The PDK used here is ASAP7 with modified .lib files: the timing, capacitance and power values were changed, while the .lef, .gds and wire RC files are unchanged. All results below are for the modified .lib, and differ from what the original PDK gives.

===== config.mk =====
export PLATFORM = asap7
export DESIGN_NAME = fir_tap_sequencer
export DESIGN_NICKNAME = d
export VERILOG_FILES = /design/src/rtl/fir_tap_sequencer.sv
export SDC_FILE = /design/constraint.sdc
export NUM_CORES = 1
export LEC_CHECK = 0
export BUFFER_PORTS_ARGS = -buffer_cell BUFx2_ASAP7_75t_R
export CAP_MARGIN = 20
export CELL_PAD_IN_SITES_DETAIL_PLACEMENT = 1
export CELL_PAD_IN_SITES_GLOBAL_PLACEMENT = 1
export CORE_ASPECT_RATIO = 1.75
export CORE_MARGIN = 1
export CORE_UTILIZATION = 40
export CORNER = TC
export DETAILED_ROUTE_END_ITERATION = 16
export GPL_TIMING_DRIVEN = 0
export PLACE_DENSITY_LB_ADDON = 0.1
export SLEW_MARGIN = 15
export SYNTH_ARGS = -nofsm -noshare
export SYNTH_HDL_FRONTEND = slang
export SYNTH_SLANG_ARGS = --single-unit
export TC_NLDM_LIB_FILES = /design/modified/asap7sc7p5t_AO_RVT_TT_nldm_211120.lib /design/modified/asap7sc7p5t_INVBUF_RVT_TT_nldm_220122.lib /design/modified/asap7sc7p5t_OA_RVT_TT_nldm_211120.lib /design/modified/asap7sc7p5t_SIMPLE_RVT_TT_nldm_211120.lib /design/modified/asap7sc7p5t_SEQ_RVT_TT_nldm_220123.lib

===== constraint.sdc =====
# times in ps, capacitances in fF
create_clock -name clk_i -period 570 [get_ports clk_i]
set_input_delay 57 -clock clk_i [delete_from_list [all_inputs] [get_ports clk_i]]
set_output_delay 57 -clock clk_i [all_outputs]
set_load 1 [all_outputs]

===== src/rtl/fir_tap_sequencer.sv =====
// FIR tap sequencer: streams delay-line/coefficient pairs into an FP MAC DSP.
// Define FIR_TAP_SEQ_FLUSH_EN to add the flush_i delay-line clear port.
module fir_tap_sequencer #(
  parameter int NTAPS   = 8,
  parameter int DSP_LAT = 4,
  parameter int AW      = $clog2(NTAPS)
) (
  input  logic          clk_i,
  input  logic          rst_i,
  input  logic          ce_i,
`ifdef FIR_TAP_SEQ_FLUSH_EN
  input  logic          flush_i,
`endif
  input  logic          coef_we_i,
  input  logic [AW-1:0] coef_addr_i,
  input  logic [31:0]   coef_data_i,
  input  logic          s_valid_i,
  output logic          s_ready_o,
  input  logic [31:0]   s_data_i,
  output logic [31:0]   x_o,
  output logic [31:0]   h_o,
  output logic          fpopmode_bit_o,
  input  logic [31:0]   y_i,
  output logic          m_valid_o,
  input  logic          m_ready_i,
  output logic [31:0]   m_data_o
);

  localparam int LW = (DSP_LAT > 1) ? $clog2(DSP_LAT) : 1;

  typedef enum logic [1:0] {
    IDLE,
    RUN,
    DRAIN,
    OUT
  } state_t;

  state_t        state_q;
  logic [AW-1:0] tap_q;
  logic [LW-1:0] lat_q;
  logic [31:0]   dline_q [NTAPS];
  logic [31:0]   coef_q  [NTAPS];
  logic [31:0]   x_q;
  logic [31:0]   h_q;
  logic          op_q;
  logic          m_valid_q;
  logic [31:0]   m_data_q;

  logic flush;
  logic idle;
  logic accept;

`ifdef FIR_TAP_SEQ_FLUSH_EN
  assign flush = flush_i;
`else
  assign flush = 1'b0;
`endif

  assign idle      = (state_q == IDLE);
  assign s_ready_o = idle && !flush;
  assign accept    = s_valid_i && s_ready_o && ce_i;

  always_ff @(posedge clk_i) begin
    if (rst_i) begin
      state_q   <= IDLE;
      tap_q     <= '0;
      lat_q     <= '0;
      x_q       <= '0;
      h_q       <= '0;
      op_q      <= 1'b0;
      m_valid_q <= 1'b0;
      m_data_q  <= '0;
      for (int i = 0; i < NTAPS; i++) begin
        dline_q[i] <= '0;
        coef_q[i]  <= '0;
      end
    end else if (ce_i) begin
      // coefficients only change between samples
      if (idle && coef_we_i) begin
        coef_q[coef_addr_i] <= coef_data_i;
      end
      unique case (state_q)
        IDLE: begin
          if (flush) begin
            for (int i = 0; i < NTAPS; i++) begin
              dline_q[i] <= '0;
            end
          end else if (accept) begin
            dline_q[0] <= s_data_i;
            for (int i = 1; i < NTAPS; i++) begin
              dline_q[i] <= dline_q[i-1];
            end
            tap_q   <= '0;
            state_q <= RUN;
          end
        end
        RUN: begin
          x_q  <= dline_q[tap_q];
          h_q  <= coef_q[tap_q];
          op_q <= (tap_q == '0);
          if (tap_q == AW'(NTAPS - 1)) begin
            lat_q   <= '0;
            state_q <= DRAIN;
          end else begin
            tap_q <= tap_q + 1'b1;
          end
        end
        DRAIN: begin
          // zero products keep the running sum while the DSP pipe empties
          x_q  <= '0;
          h_q  <= '0;
          op_q <= 1'b0;
          if (lat_q == LW'(DSP_LAT - 1)) begin
            m_data_q  <= y_i;
            m_valid_q <= 1'b1;
            state_q   <= OUT;
          end else begin
            lat_q <= lat_q + 1'b1;
          end
        end
        OUT: begin
          if (m_ready_i) begin
            m_valid_q <= 1'b0;
            state_q   <= IDLE;
          end
        end
        default: state_q <= IDLE;
      endcase
    end
  end

  assign x_o            = x_q;
  assign h_o            = h_q;
  assign fpopmode_bit_o = op_q;
  assign m_valid_o      = m_valid_q;
  assign m_data_o       = m_data_q;

endmodule


===== asap7_excerpts/config.mk =====
# From asap7/config.mk (excerpt)
# The design's config.mk overrides what is set with ?=.
export DONT_USE_CELLS          = *x1p*_ASAP7* *xp*_ASAP7*
export DONT_USE_CELLS          += SDF* ICG*
export IO_PLACER_H             ?= M4
export IO_PLACER_V             ?= M5
export PLACE_DENSITY ?= 0.60
export MIN_ROUTING_LAYER       ?= M2
export MIN_CLK_ROUTING_LAYER   ?= M4
export MAX_ROUTING_LAYER       ?= M7

===== asap7_excerpts/tech.lef =====
# From asap7/lef/asap7_tech_1x_201209.lef (excerpt)
LAYER M1
  TYPE ROUTING ;
  DIRECTION VERTICAL ;
  PITCH 0.036 ;
  WIDTH 0.018 ;
END M1
LAYER M2
  TYPE ROUTING ;
  DIRECTION HORIZONTAL ;
  WIDTH 0.018 ;
  PITCH 0.045 0.036 ;
END M2
LAYER M3
  TYPE ROUTING ;
  DIRECTION VERTICAL ;
  PITCH 0.036 ;
  WIDTH 0.018 ;
END M3
LAYER M4
  TYPE ROUTING ;
  DIRECTION HORIZONTAL ;
  PITCH 0.048 ;
  WIDTH 0.024 ;
END M4
LAYER M5
  TYPE ROUTING ;
  DIRECTION VERTICAL ;
  PITCH 0.048 ;
  WIDTH 0.024 ;
END M5
LAYER M6
  TYPE ROUTING ;
  DIRECTION HORIZONTAL ;
  PITCH 0.064 ;
  WIDTH 0.032 ;
END M6
LAYER M7
  TYPE ROUTING ;
  DIRECTION VERTICAL ;
  PITCH 0.064 ;
  WIDTH 0.032 ;
  TYPE ROUTING ;
  DIRECTION VERTICAL ;
END M7
# From asap7/lef/asap7sc7p5t_28_R_1x_220121a.lef (excerpt)
SITE asap7sc7p5t
  CLASS CORE ;
  SIZE 0.054 BY 0.270 ;
END asap7sc7p5t

===== asap7_excerpts/setRC.tcl =====
# From asap7/setRC.tcl (excerpt)
# Resistance in kohm and capacitance in fF, per um of wire. Final timing uses extracted values instead.
set_layer_rc -layer M2 -resistance 4.62311E-02 -capacitance 1.84542E-01
set_layer_rc -layer M3 -resistance 3.63251E-02 -capacitance 1.53955E-01
set_layer_rc -layer M4 -resistance 2.03083E-02 -capacitance 1.89434E-01
set_layer_rc -layer M5 -resistance 1.93005E-02 -capacitance 1.71593E-01
set_layer_rc -layer M6 -resistance 1.18619E-02 -capacitance 1.76146E-01
set_layer_rc -layer M7 -resistance 1.25311E-02 -capacitance 1.47030E-01
set_wire_rc -signal -resistance 3.23151E-02 -capacitance 1.73323E-01
set_wire_rc -clock -resistance 5.13971E-02 -capacitance 1.44549E-01

===== asap7_excerpts/modified/cells.lib =====
/* modified .lib: these are not the original PDK's values */
/* An excerpt, not the whole library; the values are the modified ones that the flow read. It holds,
   for a selection of cell families, the type with the most instances after synthesis (run 1). It
   also covers part of the worst setup path after synthesis (run 1). Some of that path's arcs have
   their delay table, with only the index points near the path's slews and loads. Of an arc's
   conditions, only those that set its delay on the path are kept. Further tables are examples, with
   their first few index points only. Units and nominal conditions, the same in each file, are given
   once. Everything else is left out. */
/* /design/modified/asap7sc7p5t_AO_RVT_TT_nldm_211120.lib (modified) */
library (asap7sc7p5t_AO_RVT_TT_nldm_211120) {
  delay_model : table_lookup;
  capacitive_load_unit (1,ff);
  leakage_power_unit : "1pW";
  time_unit : "1ps";
  voltage_unit : "1V";
  input_threshold_pct_fall : 50;
  input_threshold_pct_rise : 50;
  nom_voltage : 0.7;
  output_threshold_pct_fall : 50;
  output_threshold_pct_rise : 50;
  slew_lower_threshold_pct_fall : 10;
  slew_lower_threshold_pct_rise : 10;
  slew_upper_threshold_pct_fall : 90;
  slew_upper_threshold_pct_rise : 90;
  lu_table_template (delay_template_7x7_x1) {
    variable_1 : input_net_transition;
    variable_2 : total_output_net_capacitance;
  }
  power_lut_template (power_template_7x7_x1) {
    variable_1 : input_transition_time;
    variable_2 : total_output_net_capacitance;
  }
  cell (AO21x1_ASAP7_75t_R) {
    area : 0.08748;
    leakage_power () {
      value : 58.2398;
    }
    pin (Y) {
      direction : output;
      function : "(A1 * A2) + (B)";
      internal_power () {
        related_pin : "B";
        when : "(!A1 * !A2)";
        rise_power (power_template_7x7_x1) {
          index_1 ("5, 10, 20");
          index_2 ("0.72, 1.44, 2.88");
          values ( \
            "0.082879, 0.0862033, 0.0889249", \
            "0.0794678, 0.0826043, 0.085426", \
            "0.0761255, 0.078769, 0.0823296" \
          );
        }
      }
    }
    pin (A1) {
      direction : input;
      capacitance : 0.461501;
      rise_capacitance : 0.461501;
      fall_capacitance : 0.454408;
    }
    pin (A2) {
      direction : input;
      capacitance : 0.473117;
      rise_capacitance : 0.473117;
      fall_capacitance : 0.472776;
    }
    pin (B) {
      direction : input;
      capacitance : 0.473712;
      rise_capacitance : 0.468543;
      fall_capacitance : 0.473712;
    }
  }
  cell (AO21x2_ASAP7_75t_R) {
    area : 0.10206;
    pin (Y) {
      direction : output;
      function : "(A1 * A2) + (B)";
      timing () {
        related_pin : "B";
        timing_sense : positive_unate;
        timing_type : combinational;
        when : "(!A1 * A2)";
        cell_rise (delay_template_7x7_x1) {
          index_1 ("5, 10, 20");
          index_2 ("1.44, 2.88");
          values ( \
            "13.7569, 16.642", \
            "15.3537, 18.2528", \
            "18.2096, 21.0854" \
          );
        }
      }
    }
    pin (A1) {
      direction : input;
      capacitance : 0.461761;
      rise_capacitance : 0.461761;
      fall_capacitance : 0.455476;
    }
    pin (A2) {
      direction : input;
      capacitance : 0.474594;
      rise_capacitance : 0.474594;
      fall_capacitance : 0.47426;
    }
    pin (B) {
      direction : input;
      capacitance : 0.47513;
      rise_capacitance : 0.469121;
      fall_capacitance : 0.47513;
    }
  }
}
/* /design/modified/asap7sc7p5t_INVBUF_RVT_TT_nldm_220122.lib (modified) */
library (asap7sc7p5t_INVBUF_RVT_TT_nldm_211120) {
  lu_table_template (delay_template_7x7_x1) {
    variable_1 : input_net_transition;
    variable_2 : total_output_net_capacitance;
  }
  cell (BUFx2_ASAP7_75t_R) {
    area : 0.0729;
    leakage_power () {
      value : 98.2267;
    }
    pin (Y) {
      direction : output;
      function : "A";
    }
    pin (A) {
      direction : input;
      capacitance : 0.373995;
      rise_capacitance : 0.373995;
      fall_capacitance : 0.373961;
    }
  }
  cell (BUFx6f_ASAP7_75t_R) {
    area : 0.1458;
    pin (Y) {
      direction : output;
      function : "A";
      timing () {
        related_pin : "A";
        timing_sense : positive_unate;
        timing_type : combinational;
        cell_rise (delay_template_7x7_x1) {
          index_1 ("10, 20, 40, 80");
          index_2 ("2.88, 5.76, 11.52, 23.04");
          values ( \
            "13.4643, 15.4458, 18.9379, 25.4541", \
            "16.1749, 18.1484, 21.6259, 28.1363", \
            "20.2624, 22.2964, 25.8121, 32.3551", \
            "25.836, 27.9654, 31.5423, 38.0937" \
          );
        }
      }
    }
    pin (A) {
      direction : input;
      capacitance : 0.842009;
      rise_capacitance : 0.841183;
      fall_capacitance : 0.842009;
    }
  }
  cell (INVx1_ASAP7_75t_R) {
    area : 0.04374;
    leakage_power () {
      value : 47.0661;
    }
    pin (Y) {
      direction : output;
      function : "!A";
      timing () {
        related_pin : "A";
        timing_sense : negative_unate;
        timing_type : combinational;
        cell_rise (delay_template_7x7_x1) {
          index_1 ("5, 10, 20");
          index_2 ("0.72, 1.44, 2.88");
          values ( \
            "8.49579, 12.1047, 19.1579", \
            "10.7002, 14.2876, 21.2949", \
            "14.2596, 18.7804, 26.0325" \
          );
        }
      }
    }
    pin (A) {
      direction : input;
      capacitance : 0.588932;
      rise_capacitance : 0.588932;
      fall_capacitance : 0.588665;
    }
  }
}
/* /design/modified/asap7sc7p5t_OA_RVT_TT_nldm_211120.lib (modified) */
library (asap7sc7p5t_OA_RVT_TT_nldm_211120) {
  lu_table_template (delay_template_7x7_x1) {
    variable_1 : input_net_transition;
    variable_2 : total_output_net_capacitance;
  }
  power_lut_template (power_template_7x7_x1) {
    variable_1 : input_transition_time;
    variable_2 : total_output_net_capacitance;
  }
  cell (OAI22x1_ASAP7_75t_R) {
    area : 0.1458;
    leakage_power () {
      value : 98.5286;
    }
    pin (Y) {
      direction : output;
      function : "(!A1 * !A2) + (!B1 * !B2)";
      timing () {
        related_pin : "A1";
        timing_sense : negative_unate;
        timing_type : combinational;
        cell_rise (delay_template_7x7_x1) {
          index_1 ("5, 10");
          index_2 ("0.72, 1.44");
          values ( \
            "13.6278, 17.5291", \
            "15.2719, 19.1847" \
          );
        }
      }
      internal_power () {
        related_pin : "B2";
        when : "(!A1 * A2 * !B1)";
        rise_power (power_template_7x7_x1) {
          index_1 ("5, 10");
          index_2 ("0.72, 1.44, 2.88");
          values ( \
            "0.35225, 0.353019, 0.354447", \
            "0.346673, 0.346808, 0.350651" \
          );
        }
      }
    }
    pin (A1) {
      direction : input;
      capacitance : 0.781297;
      rise_capacitance : 0.769581;
      fall_capacitance : 0.781297;
    }
    pin (A2) {
      direction : input;
      capacitance : 0.881986;
      rise_capacitance : 0.881986;
      fall_capacitance : 0.880592;
    }
    pin (B1) {
      direction : input;
      capacitance : 0.714486;
      rise_capacitance : 0.71326;
      fall_capacitance : 0.714486;
    }
    pin (B2) {
      direction : input;
      capacitance : 0.818907;
      rise_capacitance : 0.818907;
      fall_capacitance : 0.807599;
    }
  }
}
/* /design/modified/asap7sc7p5t_SIMPLE_RVT_TT_nldm_211120.lib (modified) */
library (asap7sc7p5t_SIMPLE_RVT_TT_nldm_211120) {
  lu_table_template (delay_template_7x7_x1) {
    variable_1 : input_net_transition;
    variable_2 : total_output_net_capacitance;
  }
  cell (AND2x2_ASAP7_75t_R) {
    area : 0.08748;
    leakage_power () {
      value : 148.288;
    }
    pin (Y) {
      direction : output;
      function : "(A * B)";
    }
    pin (A) {
      direction : input;
      capacitance : 0.410827;
      rise_capacitance : 0.410827;
      fall_capacitance : 0.399588;
    }
    pin (B) {
      direction : input;
      capacitance : 0.447374;
      rise_capacitance : 0.447121;
      fall_capacitance : 0.447374;
    }
  }
  cell (AND2x4_ASAP7_75t_R) {
    area : 0.1458;
    pin (Y) {
      direction : output;
      function : "(A * B)";
      timing () {
        related_pin : "A";
        timing_sense : positive_unate;
        timing_type : combinational;
        cell_rise (delay_template_7x7_x1) {
          index_1 ("40, 80, 160");
          index_2 ("2.88, 5.76");
          values ( \
            "39.6722, 45.2574", \
            "47.8141, 53.4785", \
            "58.3135, 64.2824" \
          );
        }
      }
    }
    pin (A) {
      direction : input;
      capacitance : 0.869397;
      rise_capacitance : 0.869397;
      fall_capacitance : 0.850119;
    }
    pin (B) {
      direction : input;
      capacitance : 0.838454;
      rise_capacitance : 0.837633;
      fall_capacitance : 0.838454;
    }
  }
  cell (AND3x1_ASAP7_75t_R) {
    area : 0.08748;
    pin (Y) {
      direction : output;
      function : "(A * B * C)";
      timing () {
        related_pin : "B";
        timing_sense : positive_unate;
        timing_type : combinational;
        cell_rise (delay_template_7x7_x1) {
          index_1 ("5, 10, 20");
          index_2 ("0.72, 1.44, 2.88");
          values ( \
            "34.6655, 40.3262, 50.0918", \
            "36.3912, 42.0372, 51.7806", \
            "39.8065, 45.4202, 55.1499" \
          );
        }
      }
    }
    pin (A) {
      direction : input;
      capacitance : 0.501292;
      rise_capacitance : 0.500737;
      fall_capacitance : 0.501292;
    }
    pin (B) {
      direction : input;
      capacitance : 0.470063;
      rise_capacitance : 0.470063;
      fall_capacitance : 0.459936;
    }
    pin (C) {
      direction : input;
      capacitance : 0.469446;
      rise_capacitance : 0.469446;
      fall_capacitance : 0.458385;
    }
  }
  cell (AND5x2_ASAP7_75t_R) {
    area : 0.2916;
    pin (Y) {
      direction : output;
      function : "(A * B * C * D * E)";
      timing () {
        related_pin : "E";
        timing_sense : positive_unate;
        timing_type : combinational;
        cell_rise (delay_template_7x7_x1) {
          index_1 ("5, 10");
          index_2 ("5.76, 11.52");
          values ( \
            "74.9726, 94.7372", \
            "76.7338, 96.5521" \
          );
        }
      }
    }
    pin (A) {
      direction : input;
      capacitance : 0.847803;
      rise_capacitance : 0.842826;
      fall_capacitance : 0.847803;
    }
    pin (B) {
      direction : input;
      capacitance : 0.806625;
      rise_capacitance : 0.806625;
      fall_capacitance : 0.777606;
    }
    pin (C) {
      direction : input;
      capacitance : 0.831145;
      rise_capacitance : 0.831145;
      fall_capacitance : 0.801567;
    }
    pin (D) {
      direction : input;
      capacitance : 0.805475;
      rise_capacitance : 0.805475;
      fall_capacitance : 0.770678;
    }
    pin (E) {
      direction : input;
      capacitance : 0.794694;
      rise_capacitance : 0.794694;
      fall_capacitance : 0.761258;
    }
  }
  cell (NAND2x1_ASAP7_75t_R) {
    area : 0.08748;
    leakage_power () {
      value : 49.2672;
    }
    pin (Y) {
      direction : output;
      function : "(!A) + (!B)";
      timing () {
        related_pin : "A";
        timing_sense : negative_unate;
        timing_type : combinational;
        cell_rise (delay_template_7x7_x1) {
          index_1 ("5, 10");
          index_2 ("0.72, 1.44, 2.88");
          values ( \
            "10.7922, 13.875, 19.8877", \
            "12.5762, 15.7602, 21.7528" \
          );
        }
      }
    }
    pin (A) {
      direction : input;
      capacitance : 0.891165;
      rise_capacitance : 0.891165;
      fall_capacitance : 0.858574;
    }
    pin (B) {
      direction : input;
      capacitance : 0.891298;
      rise_capacitance : 0.889959;
      fall_capacitance : 0.891298;
    }
  }
  cell (NOR2x1_ASAP7_75t_R) {
    area : 0.08748;
    leakage_power () {
      value : 82.8834;
    }
    pin (Y) {
      direction : output;
      function : "(!A * !B)";
      timing () {
        related_pin : "A";
        timing_sense : negative_unate;
        timing_type : combinational;
        cell_rise (delay_template_7x7_x1) {
          index_1 ("5, 10, 20");
          index_2 ("0.72, 1.44");
          values ( \
            "9.97086, 12.985", \
            "11.5862, 14.6242", \
            "14.151, 17.5314" \
          );
        }
      }
    }
    pin (A) {
      direction : input;
      capacitance : 0.991346;
      rise_capacitance : 0.954106;
      fall_capacitance : 0.991346;
    }
    pin (B) {
      direction : input;
      capacitance : 1.00701;
      rise_capacitance : 1.00701;
      fall_capacitance : 1.00456;
    }
  }
  cell (OR3x1_ASAP7_75t_R) {
    area : 0.08748;
    leakage_power () {
      value : 49.3933;
    }
    pin (Y) {
      direction : output;
      function : "(A) + (B) + (C)";
      timing () {
        related_pin : "A";
        timing_sense : positive_unate;
        timing_type : combinational;
        cell_rise (delay_template_7x7_x1) {
          index_1 ("5, 10");
          index_2 ("0.72, 1.44");
          values ( \
            "12.6395, 15.5467", \
            "14.2314, 17.1332" \
          );
        }
      }
    }
    pin (A) {
      direction : input;
      capacitance : 0.431802;
      rise_capacitance : 0.431802;
      fall_capacitance : 0.430271;
    }
    pin (B) {
      direction : input;
      capacitance : 0.403735;
      rise_capacitance : 0.395472;
      fall_capacitance : 0.403735;
    }
    pin (C) {
      direction : input;
      capacitance : 0.403944;
      rise_capacitance : 0.39491;
      fall_capacitance : 0.403944;
    }
  }
  cell (XOR2x2_ASAP7_75t_R) {
    area : 0.16038;
    leakage_power () {
      value : 119.647;
    }
    pin (Y) {
      direction : output;
      function : "(A * !B) + (!A * B)";
      timing () {
        related_pin : "A";
        timing_sense : positive_unate;
        timing_type : combinational;
        when : "!B";
        cell_rise (delay_template_7x7_x1) {
          index_1 ("5, 10, 20");
          index_2 ("1.44, 2.88");
          values ( \
            "30.9084, 36.1503", \
            "32.527, 37.7654", \
            "35.5282, 40.7422" \
          );
        }
      }
    }
    pin (A) {
      direction : input;
      capacitance : 0.663003;
      rise_capacitance : 0.604186;
      fall_capacitance : 0.663003;
    }
    pin (B) {
      direction : input;
      capacitance : 0.699862;
      rise_capacitance : 0.699862;
      fall_capacitance : 0.694323;
    }
  }
}
/* /design/modified/asap7sc7p5t_SEQ_RVT_TT_nldm_220123.lib (modified) */
library (asap7sc7p5t_SEQ_RVT_TT_nldm_220123) {
  lu_table_template (delay_template_7x7) {
    variable_1 : input_net_transition;
    variable_2 : total_output_net_capacitance;
  }
  power_lut_template (passive_power_template_7x1) {
    variable_1 : input_transition_time;
  }
  cell (DFFHQNx1_ASAP7_75t_R) {
    area : 0.2916;
    leakage_power () {
      value : 190.682;
    }
    pin (QN) {
      direction : output;
      function : "IQN";
      timing () {
        related_pin : "CLK";
        timing_sense : non_unate;
        timing_type : rising_edge;
        cell_rise (delay_template_7x7) {
          index_1 ("5, 10");
          index_2 ("2.88, 5.76");
          values ( \
            "91.9301, 112.424", \
            "94.5988, 115.09" \
          );
        }
      }
    }
    pin (CLK) {
      direction : input;
      capacitance : 0.493725;
      rise_capacitance : 0.493446;
      fall_capacitance : 0.493725;
      internal_power () {
        when : "(!D * !QN)";
        fall_power (passive_power_template_7x1) {
          index_1 ("5, 10");
          values ( \
            "0.367256, 0.365059" \
          );
        }
      }
    }
    pin (D) {
      direction : input;
      capacitance : 0.581175;
      rise_capacitance : 0.581175;
      fall_capacitance : 0.577934;
    }
    ff (IQN,IQNN) {
      clocked_on : "CLK";
      next_state : "!D";
    }
  }
}

(results with the modified .lib)
; ---- Word-level counts from Yosys, hierarchy flattened
; Memories as Yosys holds them, arrays and structs flattened. A register that Yosys moved wholly into a read port is not among the register bits.
; Index checks and enable logic that the tools add are counted.
[totals]
reg_bits = 105
mem_bits_rw = 512
inputBits = 105
output_inout_bits = 99
wordCells = 89
n_memories = 2
[op_classes]
addsub = 2
eq_ne = 11
n_mux = 43
n_bitwise = 8
reduce_logical = 15
[mem_list]
columns = memory, words, width, rd, rd_clocked_by_memory_dff, wr, line
row1 = coef_q, 8, 32, 1, 1, 8, 42  ; logic [31:0] coef_q [NTAPS];
row2 = dline_q, 8, 32, 8, 1, 8, 41  ; logic [31:0] dline_q [NTAPS];
[ops]
columns = cell, n
row1 = two-way mux 32 bit, 9
row2 = one-hot mux 32 bit (2 select lines), 2
row3 = OR reduction 32 bit, 1
row4 = two-way mux 3 bit, 7
row5 = two-way mux 1 bit, 14
row6 = two-way mux 2 bit, 6
row7 = AND reduction 4 bit, 3
row8 = "inequality test 2 bit, second input constant", 5
row9 = bitwise OR 1 bit, 8
row10 = one-hot mux 2 bit (4 select lines), 1
row11 = "== test 2 bit, second input constant", 3
row12 = one-hot mux 3 bit (2 select lines), 1
row13 = nonzero test 2 bit, 3
row14 = AND reduction 5 bit, 1
row15 = one-hot mux 1 bit (2 select lines), 2
row16 = one-hot mux 2 bit (2 select lines), 1
row17 = "adder 3 x 1 -> 3 bit, second input constant", 1
row18 = "== test 3 bit, second input constant", 1
row19 = logical AND 1 bit, 3
row20 = logical NOT 3 bit, 1
row21 = AND reduction 3 bit, 1
row22 = "adder 2 x 1 -> 2 bit, second input constant", 1
row23 = "== test 2 x 1 -> 1 bit, second input constant", 1
row24 = logical NOT 2 bit, 1
row25 = 2 further kinds, 2

; ---- Depth between registers and ports, before layout
; Gate-level depths: netlist (run 1).
[depth]
word_depth = 9
ltp_mapped = 8
depth_no_buf = 4

; ---- Least setup slack after synthesis (run 1)
; OpenSTA, ideal clock, no wires.
[synth_path]
path_type = flip-flop to flip-flop
start = register state_q[0]
end = memory coef_q[3][0]
setup_ps = 24.3
arrival_time_ps = 302.9
t_required_ps = 545.7
path_slack_ps = 242.8
stages_incl_launch_ff = 8
path_buffers = 3
period_less_slack_ps = 327.2
cell_sequence = DFFHQNx1 > AND2x4 > BUFx6f > AND5x2 > BUFx6f > BUFx6f > AND3x1 > AO21x2
[synth_lines]
columns = item, line
row1 = start: declaration, 38  ; state_t state_q;
row2 = start signal: assignment, 65  ; state_q <= IDLE;
row3 = start signal: assignment, 94  ; state_q <= RUN;
row4 = start signal: assignment, 103  ; state_q <= DRAIN;
row5 = end: declaration, 42

; ---- The excerpt's cells in the synthesized netlist (run 1)
[synth_cell_usage]
columns = cell, n, area_um2
row1 = DFFHQNx1, 620, 180.792
row2 = AO21x1, 420, 36.742
row3 = BUFx2, 357, 26.025
row4 = OAI22x1, 288, 41.990
row5 = AND2x2, 264, 23.095
row6 = NOR2x1, 262, 22.920
row7 = AND3x1, 260, 22.745
row8 = AO21x2, 160, 16.330
row9 = INVx1, 144, 6.299
row10 = NAND2x1, 43, 3.762
row11 = BUFx6f, 20, 2.916
row12 = OR3x1, 4, 0.350
row13 = AND5x2, 2, 0.583
row14 = XOR2x2, 1, 0.160
row15 = AND2x4, 1, 0.146
row16 = types not in the excerpt (12), 159, 22.103
row17 = total, 3005, 406.957

; ---- Cell delays on the worst setup path before layout (run 1)
; OpenSTA, ideal clock, no wires.
[synth_launch]
path_type = flip-flop to flip-flop
launch_clock_arrival_ps = 0.0
[synth_path_arcs]
columns = cell, pins, edge_in_out, in_slew_ps, fanout, output_load_fF, cell_delay_ps, out_arrival_ps
row1 = DFFHQNx1, CLK->QN, rise->rise, 0.0, 6, 3.28, 92.1, 92.1
row2 = AND2x4, A->Y, rise->rise, 62.3, 1, 0.84, 40.2, 132.4
row3 = BUFx6f, A->Y, rise->rise, 12.9, 7, 5.22, 15.9, 148.2
row4 = AND5x2, E->Y, rise->rise, 9.9, 6, 2.78, 66.4, 214.6
row5 = BUFx6f, A->Y, rise->rise, 34.3, 10, 8.51, 22.8, 237.4
row6 = BUFx6f, A->Y, rise->rise, 14.2, 10, 4.70, 15.9, 253.3
row7 = AND3x1, B->Y, rise->rise, 9.3, 1, 0.47, 34.2, 287.5
row8 = AO21x2, B->Y, rise->rise, 16.3, 1, 0.58, 15.4, 302.9
[synth_capture]
arrival_time_ps = 302.9
t_required_ps = 545.7
path_slack_ps = 242.8

(results with the modified .lib)
==> results of run 1 <==
==> final cells by class <==
type                    instances  share of cell area [%]
clock inverters                 7                   0.143
inverters                     144                    1.41
plain buffers                 379                    6.50
flip-flops and latches        620                    40.4
well taps                     310                    2.02
repair buffers                180                    2.93
clock buffers                  68                    4.07
multi-input cells            1862                    42.6
==> critical path, cell delays in order (launching register included) <==
cell and delay, ps:
DFFHQNx1 103, AND2x4 55, BUFx6f 17, AND5x2 61, BUFx3 33, NAND2x1 37, BUFx2 39, AO21x2 23
==> what timing repair did <==
action,in CTS,in global routing
hold endpoints to repair,1,9
hold buffers,1,9
setup buffers,0,0
==> Yosys cell counts (all sizes together) <==
cell type and count:
OR4 3, OA21 5, NOR2 262, OA211 38, AO32 32, AO222 64, AND5 2, BUF 379
OR3 4, OAI21 2, AOI21 5, AND3 261, AO21 580, OR5 3, XOR2 1, AND2 265
NAND2 43, OAI22 288, DFFHQN 620, INV 144, OR2 2, AND4 2
==> metal layers <==
layer	part of all wire (%)	track usage (%)	vias up
M7	0	0	-
M6	0	0	0
M5	3.0	2.72	2
M4	5.6	2.05	247
M3	58	32.7	1294
M2	33	24.6	17000
M1	-	-	10900
==> cells by family (layout without fill, tap and decap cells) <==
logic type | count (synthesis) | after routing
flip-flops | 620 | 620
AND/OR/NAND/NOR | 847 | 847
XOR/XNOR | 1 | 1
AO/OA/AOI/OAI | 1014 | 1014
buffers and inverters | 523 | 778
==> final timing paths <==
path	cells after the start	startpoint	end
setup / recovery	7	state_q[0]	coef_q[0][26]
hold / removal	3	s_data_i[9]	dline_q[0][9]
hold reg to reg	1	x_o[24]	x_o[24]
setup reg to reg	7	state_q[0]	coef_q[0][26]
==> per-stage QoR <==
stage / hold slack (ps) / area, µm²
after floorplan: 72.4 / 407
after global placement: 77.8 / 428
after detailed placement: 78.3 / 428
after CTS: 0.220 / 447
after global routing: 0.0270 / 448
final: 6.10 / 448
==> power by group <==
group / internal [W] / switching, W / leakage (nW)
combinational: 0.0000592 / 0.000121 / 200
clock: 0.000416 / 0.000480 / 21.2
sequential: 0.000845 / 0.0000107 / 113
==> flip-flops by register name (all words and copies together) (netlist names), named ones only <==
register / count
coef_q: 256
tap_q: 3
m_data_o: 32
dline_q: 256
m_valid_o: 1
state_q: 2
h_o: 32
fpopmode_bit_o: 1
lat_q: 2
x_o: 32
==> out/results.tsv, run 1 <==
metric	value	unit
hold_viol	0	
root_buffer	BUFx8	
synth_area_leaders	DFFHQNx1, OAI22x1, AO21x1, BUFx2, AND2x2	
post-dp-hpwl	9.57	mm
place.gp.congestion	0.589	
grt_pass1_wl	18.1	mm
fin_skew	6.81	ps
fin_setup_tns	0	ps
grt_use_total	13.1	%
die_w	26.1	µm
cp.required	624	ps
synth_compound_area_share	28.4	%
synth_xor_area_share	0.0394	%
syn_nets	3110	
start_kind	register	
rows	155	
vias	29400	
drt_wl_total	12.9	mm
seq_area	181	µm²
multiInputGateArea	191	µm²
worstMarginPinSlew	97.1	ps
wl_m3	7.51	mm
min_period	400	ps
layout_common_cells	DFFHQNx1, BUFx2, AO21x1	
hp-class	in2reg	
die_h	44.2	µm
die-area	1150	µm²
layout-drive-gt1-share	36.0	%
relSlewSlack	69.7	%
cts_tree	built	
grt_max_degree	21	
setup_slack	170	ps
postSynthCellCount	3005	
ys_warn_count	1	
final-setup-viol-count	0	
avgSynthCellArea	0.135	µm²
ys_ff_latch	620	
rsz0062_at_grt	false	
syn_area	407	µm²
p_per_area	4310	nW/µm²
htree_levels	2	
worstSetupPathType	reg2reg	
place_ws	174	ps
synth_top_area_cell	DFFHQNx1	
areaGrowthSynthToFinish	10.1	%
crit_arrival	454	ps
dp.cells	3485	
synth_adder_area_share	0	%
path_max_fanout	10	
cts_made_buffers	43	
final_common_cell	DFFHQNx1	
synth_comb_area_leader	compound AO/OA/AOI/OAI gates	
coreArea	1010	µm²
finalCritPeriodShare	70.2	%
synth_top_cell_area_share	44.4	%
cts.sinks	620	
vdd_ir_drop_max	1.83	mV
status	finished clean	
maxSlewViolCount	0	
diodes	0	
synthSimpleGateAreaFrac	18.4	%
final_nets	3335	
ys_seq_area_share	44.4	%
post_synth_num_cell_types	27	
wl_m2	4.27	mm
ant_nets	0	
dr.pass1.iters	6	
ios	204	
max_clock_freq	2500	MHz
drcViolationCount	0	
cts_resized	0	
cts_max_path_buffers	3	
final_util	44.4	%
p_leak	334	nW
clock_latency	76	ps
routedWlPerCell	3.61	µm
drtIter0Drc	459	
crit_path_end_kind	register	
layoutNonFillerInstCount	3570	
finalPower	0.00193	W
maxCapViolations	0	
clkTransAtPathRegs	12	ps
wl_m4	717	µm
fillCellCount	6169	
place.port_buffers	170	
via_per_inst	8.24	
r2r_setup_slack	170	ps
initial_core_util	40.4	%
grt_pass1_vias	28100	
grt-ovfl-total	0	
No activity file was read; power rests on OpenSTA's default activity.
==> run 2: changes to the inputs <==
Settings changed: ABC_AREA set to 1.
Clock period 570 ps to 380 ps, I/O delays scaled along.
(results with the modified .lib)
==> out/results.tsv, run 2 <==
metric	value	unit	change
ys_seq_area_share	38.9	%	-5.5 points
cts_max_path_buffers	3		unchanged
synth_common_cells	DFFHQNx1, AOI21x1, INVx1, OAI21x1, NAND2x1		
cts_tree	built		
routedWlPerCell	3.35	µm	-7.2%
p_per_area	6350	nW/µm²	+47%
ant_nets	0		unchanged
crit_arrival	366	ps	-88 ps
finalCritPeriodShare	85.7	%	+15 points
drtIter0Drc	371		-19%
whs_path_depth	3		unchanged
htree_levels	2		unchanged
cts_made_buffers	44		+2.3%
synth_area_leaders	DFFHQNx1, AOI21x1, OAI21x1, NAND3x1, AO22x2		
vdd_ir_drop_max	3.15	mV	+72%
maxCapViolations	0		unchanged
path_max_fanout	10		unchanged
clkTransAtPathRegs	17	ps	+5 ps
drcViolationCount	0		unchanged
synth-main-ff-cell	DFFHQNx1		
areaGrowthSynthToFinish	13.2	%	
max_clock_freq	3070	MHz	+23%
crit_path_end_kind	register		
crit_buf_inv	4		+1
synth_compound_area_share	32.6	%	+4.2 points
die_h	47.1	µm	+6.5%
drt_wl_total	13.6	mm	+5.5%
post-dp-hpwl	10.3	mm	+7.8%
worstSetupPathType	reg2reg		
worstMarginPinSlew	179	ps	+81.8 ps
ys_ff_latch	620		unchanged
synthSimpleGateAreaFrac	17.4	%	-0.96 points
multiInputGateArea	233	µm²	+22%
cp_slowest_cell	DFFHQNx1		
r2r_setup_slack	54	ps	-115 ps
final-setup-viol-count	0		unchanged
root_buffer	BUFx16f		
grt_pass1_wl	19.4	mm	+7.2%
vias	30800		+4.8%
die-area	1310	µm²	+13%
synth-async-reset-ratio	0	%	unchanged
synth_most_common_cell	DFFHQNx1		
coreArea	1150	µm²	+14%
grt_max_degree	20		-4.8%
rr_worst_depth	8		+1
dp.cells	3825		+9.8%
largestRegisters	coef_q: 256 flops, dline_q: 256 flops		
die_w	27.8	µm	+6.3%
synth_top_cell_area_share	38.9	%	-5.5 points
final_common_cell	DFFHQNx1		
rsz0062_at_grt	false		
hold_viol	0		unchanged
cp_top_family	buffers and inverters		
p_leak	341	nW	+2.2%
synth_comb_area_leader	compound AO/OA/AOI/OAI gates		
syn_area	465	µm²	+14%
relSlewSlack	44.1	%	-26 points
cp.required	421	ps	-203 ps
seq_area	181	µm²	unchanged
postSynthCellCount	3240		+7.8%
rows	166		+7.1%
fillCellCount	6883		+12%
ys_warn_count	1		unchanged
initial_core_util	40.3	%	-0.054 points
fin_setup_tns	0	ps	unchanged
crit_top_cell	BUFx2		
grt_use_total	12.4	%	-0.67 points
syn_nets	3345		+7.6%
avgSynthCellArea	0.143	µm²	+5.9%
cts_resized	0		unchanged
fin_skew	6.53	ps	-0.280 ps
synth_xor_area_share	0	%	-0.039 points
post_synth_num_cell_types	32		+19%
clock_latency	66	ps	-11 ps
layoutNonFillerInstCount	4062		+14%
synth_adder_area_share	0	%	unchanged
start_kind	register		
final_nets	3721		+12%
crit_path_max_incr_delay	73	ps	-30 ps
grt-ovfl-total	0		unchanged
ios	204		unchanged
min_from	coef_data_i[31]		
r2r-end	x_o[31]		
synth_top_area_cell	DFFHQNx1		
dr.pass1.iters	4		-2
diodes	0		unchanged
layout_common_cells	DFFHQNx1, AOI21x1, BUFx2		
hp-class	in2reg		
via_per_inst	7.59		-7.9%
cp_cell_sequence	BUFx2 -> BUFx2 -> BUFx2 -> BUFx2 -> NOR2x1 -> OAI21x1 -> NAND2x1 -> AOI21x1		
status	finished clean		
min_period	326	ps	-74.7 ps
place.port_buffers	169		-0.59%
grt_pass1_vias	30300		+7.9%
cts.sinks	620		unchanged
place.gp.congestion	0.600		+1.9%
layout-drive-gt1-share	28.9	%	-7.0 points
hold_end	coef_q[5][31]		
maxSlewViolCount	0		unchanged
[run 2: final cells by class]
class                   instances  share of cell area, %
clock buffers                  71                   4.64
well taps                     416                   2.31
multi-input cells            1873                   44.2
repair buffers                330                   4.58
clock inverters                 5                  0.128
plain buffers                 302                   6.00
inverters                     445                   3.73
flip-flops and latches        620                   34.4
[run 2: power breakdown]
| group | switching (W) | internal, W | total (W) | leakage (nW) |
|---|---|---|---|---|
| logic | 0.000329 | 0.000115 | 0.000445 | 200 |
| registers | 0.0000152 | 0.00127 | 0.00129 | 113 |
| clock network | 0.000726 | 0.000879 | 0.00161 | 28.7 |
[run 2: stage by stage]
step	hold slack (ps)	instance area, µm²	setup slack [ps]	power [W]	utilization [%]
after floorplan	37.5	465	121	0.00163	-
after global placement	51.1	489	54.3	0.00174	42.4
after detailed placement	51.2	489	49.0	0.00175	42.4
after CTS	0.0250	526	56.9	0.00335	45.6
after global routing	1.49	526	45.1	0.00342	45.6
final	6.33	526	54.4	0.00334	45.6
[run 2: worst reg2reg max path, stage by stage (launching register included)]
cell and delay [ps]:
DFFHQNx1 73, BUFx2 23, BUFx2 33, BUFx2 45
BUFx2 46, NOR2x1 26, OAI21x1 24, NAND2x1 20
AOI21x1 14
[run 2: layer usage]
layer / vias up / routed length [µm] / part of all wire [%] / GRT usage, %
M4: 282 / 541 / 4.0 / 1.62
M3: 1030 / 7900 / 58 / 30.6
M2: 18000 / 4700 / 35 / 23.9
M1: 11500 / - / - / -
M6: 2 / 0 / 0 / 0
M5: 4 / 452 / 3.3 / 2.71
M7: - / 2 / 0.015 / 0
[run 2: kinds of logic (layout without fill, tap and decap cells)]
| kind of cell | count (synthesis) | in the layout |
|---|---|---|
| AOI/OAI and AO/OA | 1248 | 1248 |
| buffers and inverters | 747 | 1153 |
| and+or+nand+nor | 625 | 625 |
| DFF | 620 | 620 |
[run 2: what timing repair did]
action,CTS,global route
hold endpoints to repair,148,0
setup buffers,0,0
hold buffers,161,0
[run 2: worst max path at each step]
stage | to | slack, ps | depth (start not counted)
detailed placement | h_o[2] | 49 | 6
global route | x_o[7] | 45 | 6
global placement | h_o[2] | 54 | 6
finish | x_o[31] | 54 | 8
floorplan | coef_q[4][20] | 121 | 7
CTS | x_o[5] | 57 | 6
==> run 3: changes to the inputs <==
Settings changed: RECOVER_POWER set to 50.
(results with the modified .lib)
==> out/results.tsv, run 3 (same netlist as run 2, synthesis figures left out) <==
metric	value	unit	change
status	finished clean		
p_leak	339	nW	-0.59%
crit_arrival	386	ps	+20 ps
drtIter0Drc	344		-7.3%
cp.required	417	ps	-3 ps
wl_m3	7.90	mm	about the same
worstSetupPathType	reg2reg		
die_h	47.1	µm	unchanged
grt_max_degree	20		unchanged
wl_m2	4.71	mm	+0.28%
cp_slowest_cell	DFFHQNx1		
path_max_fanout	10		unchanged
rows	166		unchanged
finalPower	0.00333	W	about the same
die_w	27.8	µm	unchanged
initial_core_util	40.3	%	unchanged
clock_latency	66	ps	about the same
cts_tree	built		
vias	30900		+0.27%
p_per_area	6350	nW/µm²	+0.14%
final_common_cell	DFFHQNx1		
hold_viol	0		unchanged
die-area	1310	µm²	unchanged
finalCritPeriodShare	91.8	%	+6.2 points
htree_levels	2		unchanged
cp_cell_sequence	BUFx12f -> NAND2x1 -> NOR3x1 -> BUFx12f -> AO21x1 -> BUFx2 -> OAI21x1		
vdd_ir_drop_max	3.15	mV	about the same
largestRegisters	coef_q: 256 flops, dline_q: 256 flops		
cts_resized	0		unchanged
start_kind	register		
post-dp-hpwl	10.3	mm	unchanged
relSlewSlack	44.2	%	+0.13 points
grt_use_total	12.4	%	unchanged
cts.sinks	620		unchanged
coreArea	1150	µm²	unchanged
hp-class	in2reg		
diodes	0		unchanged
place.gp.congestion	0.600		unchanged
layout_common_cells	DFFHQNx1, AOI21x1, BUFx2		
worstMarginPinSlew	179	ps	-0.403 ps
cts_made_buffers	44		unchanged
cts_max_path_buffers	3		unchanged
wl_m4	537	µm	-0.74%
fillCellCount	6895		+0.17%
final-setup-viol-count	0		unchanged
crit_path_max_incr_delay	84	ps	+11 ps
fin_skew	6.56	ps	+0.0293 ps
crit_path_end_kind	register		
ios	204		unchanged
final_nets	3721		unchanged
dr.pass1.iters	4		unchanged
clkTransAtPathRegs	13	ps	-4 ps
grt_pass1_vias	30300		unchanged
min_period	349	ps	+23.4 ps
rsz0062_at_grt	false		
drcViolationCount	0		unchanged
place.port_buffers	169		unchanged
crit_top_cell	BUFx12f		
grt_pass1_wl	19.4	mm	unchanged
ant_nets	0		unchanged
layout-drive-gt1-share	28.7	%	-0.25 points
max_clock_freq	2870	MHz	-6.7%
areaGrowthSynthToFinish	12.9	%	
fin_setup_tns	0	ps	unchanged
maxSlewViolCount	0		unchanged
routedWlPerCell	3.35	µm	about the same
drt_wl_total	13.6	mm	about the same
via_per_inst	7.61		+0.27%
root_buffer	BUFx16f		
maxCapViolations	0		unchanged
grt-ovfl-total	0		unchanged
-- run 3: cell count changes in the layout (fill, tap and decap cells not counted), moves of 3 or more --
cell,previous run,this run
BUFx2,470,489
BUFx3,81,69
AO21x1,42,46
AO21x2,5,1
AO22x1,16,19
AO22x2,240,237
BUFx4f,4,1
-- run 3: critical path: cells and delay by family, from the launching register on --
| kind | cells | cell delay [ps] |
|---|---|---|
| flip-flops | 1 | 84 |
| buffers and inverters | 3 | 89 |
| AO/OA/AOI/OAI | 2 | 57 |
| AND/OR/NAND/NOR | 2 | 82 |
-- run 3: final cells by class --
| type | instances | area, µm² | area share (%) |
|---|---|---|---|
| Sequential cell | 620 | 181 | 34.5 |
| Multi-Input combinational cell | 1873 | 232 | 44.3 |
| Timing Repair Buffer | 330 | 24.1 | 4.59 |
| Clock inverter | 5 | 0.671 | 0.128 |
| Clock buffer | 71 | 24.4 | 4.65 |
| Inverter | 445 | 19.6 | 3.74 |
| Tap cell | 416 | 12.1 | 2.31 |
| Buffer | 302 | 30.7 | 5.85 |
-- run 3: final timing paths --
path | start | endpoint | slack, ps | cells after the start
worst max-delay path | state_q[0] | coef_q[1][8] | 31 | 7
worst min-delay path | s_data_i[14] | dline_q[0][14] | 8 | 4
worst max register to register | state_q[0] | coef_q[1][8] | 31 | 7
worst min register to register | m_data_o[13] | m_data_o[13] | 72 | 1
-- run 3: routing by layer --
layer / vias up / share of wire (%) / GRT usage, %
M6: 2 / 0 / 0
M7: - / 0.015 / 0
M5: 2 / 3.3 / 2.71
M3: 1054 / 58 / 30.6
M4: 283 / 3.9 / 1.62
M1: 11500 / - / -
M2: 18100 / 35 / 23.9
-- run 3: power by group --
group	switching (W)	internal, W	total, W	leakage (nW)
combinational	0.000328	0.000113	0.000441	198
clock	0.000727	0.000879	0.00161	28.7
sequential	0.0000152	0.00127	0.00129	113
-- run 3: timing repair --
item / 4_1_cts / 5_1_grt
setup buffers: 0 / 0
endpoints found under the hold margin: 148 / 0
endpoints found under the setup margin: 0 / 0
hold buffers: 161 / 0
-- run 3: per-stage QoR --
stage	area [µm²]	hold slack, ps	std cells	utilization, %	setup WS (ps)
after floorplan	465	37.5	3240	-	121
after global placement	489	51.1	3825	42.4	54.3
after detailed placement	489	51.2	3825	42.4	49.0
after CTS	526	0.0250	4062	45.6	56.9
after global routing	525	3.52	4062	45.5	22.7
final	525	7.57	4062	45.5	31.0
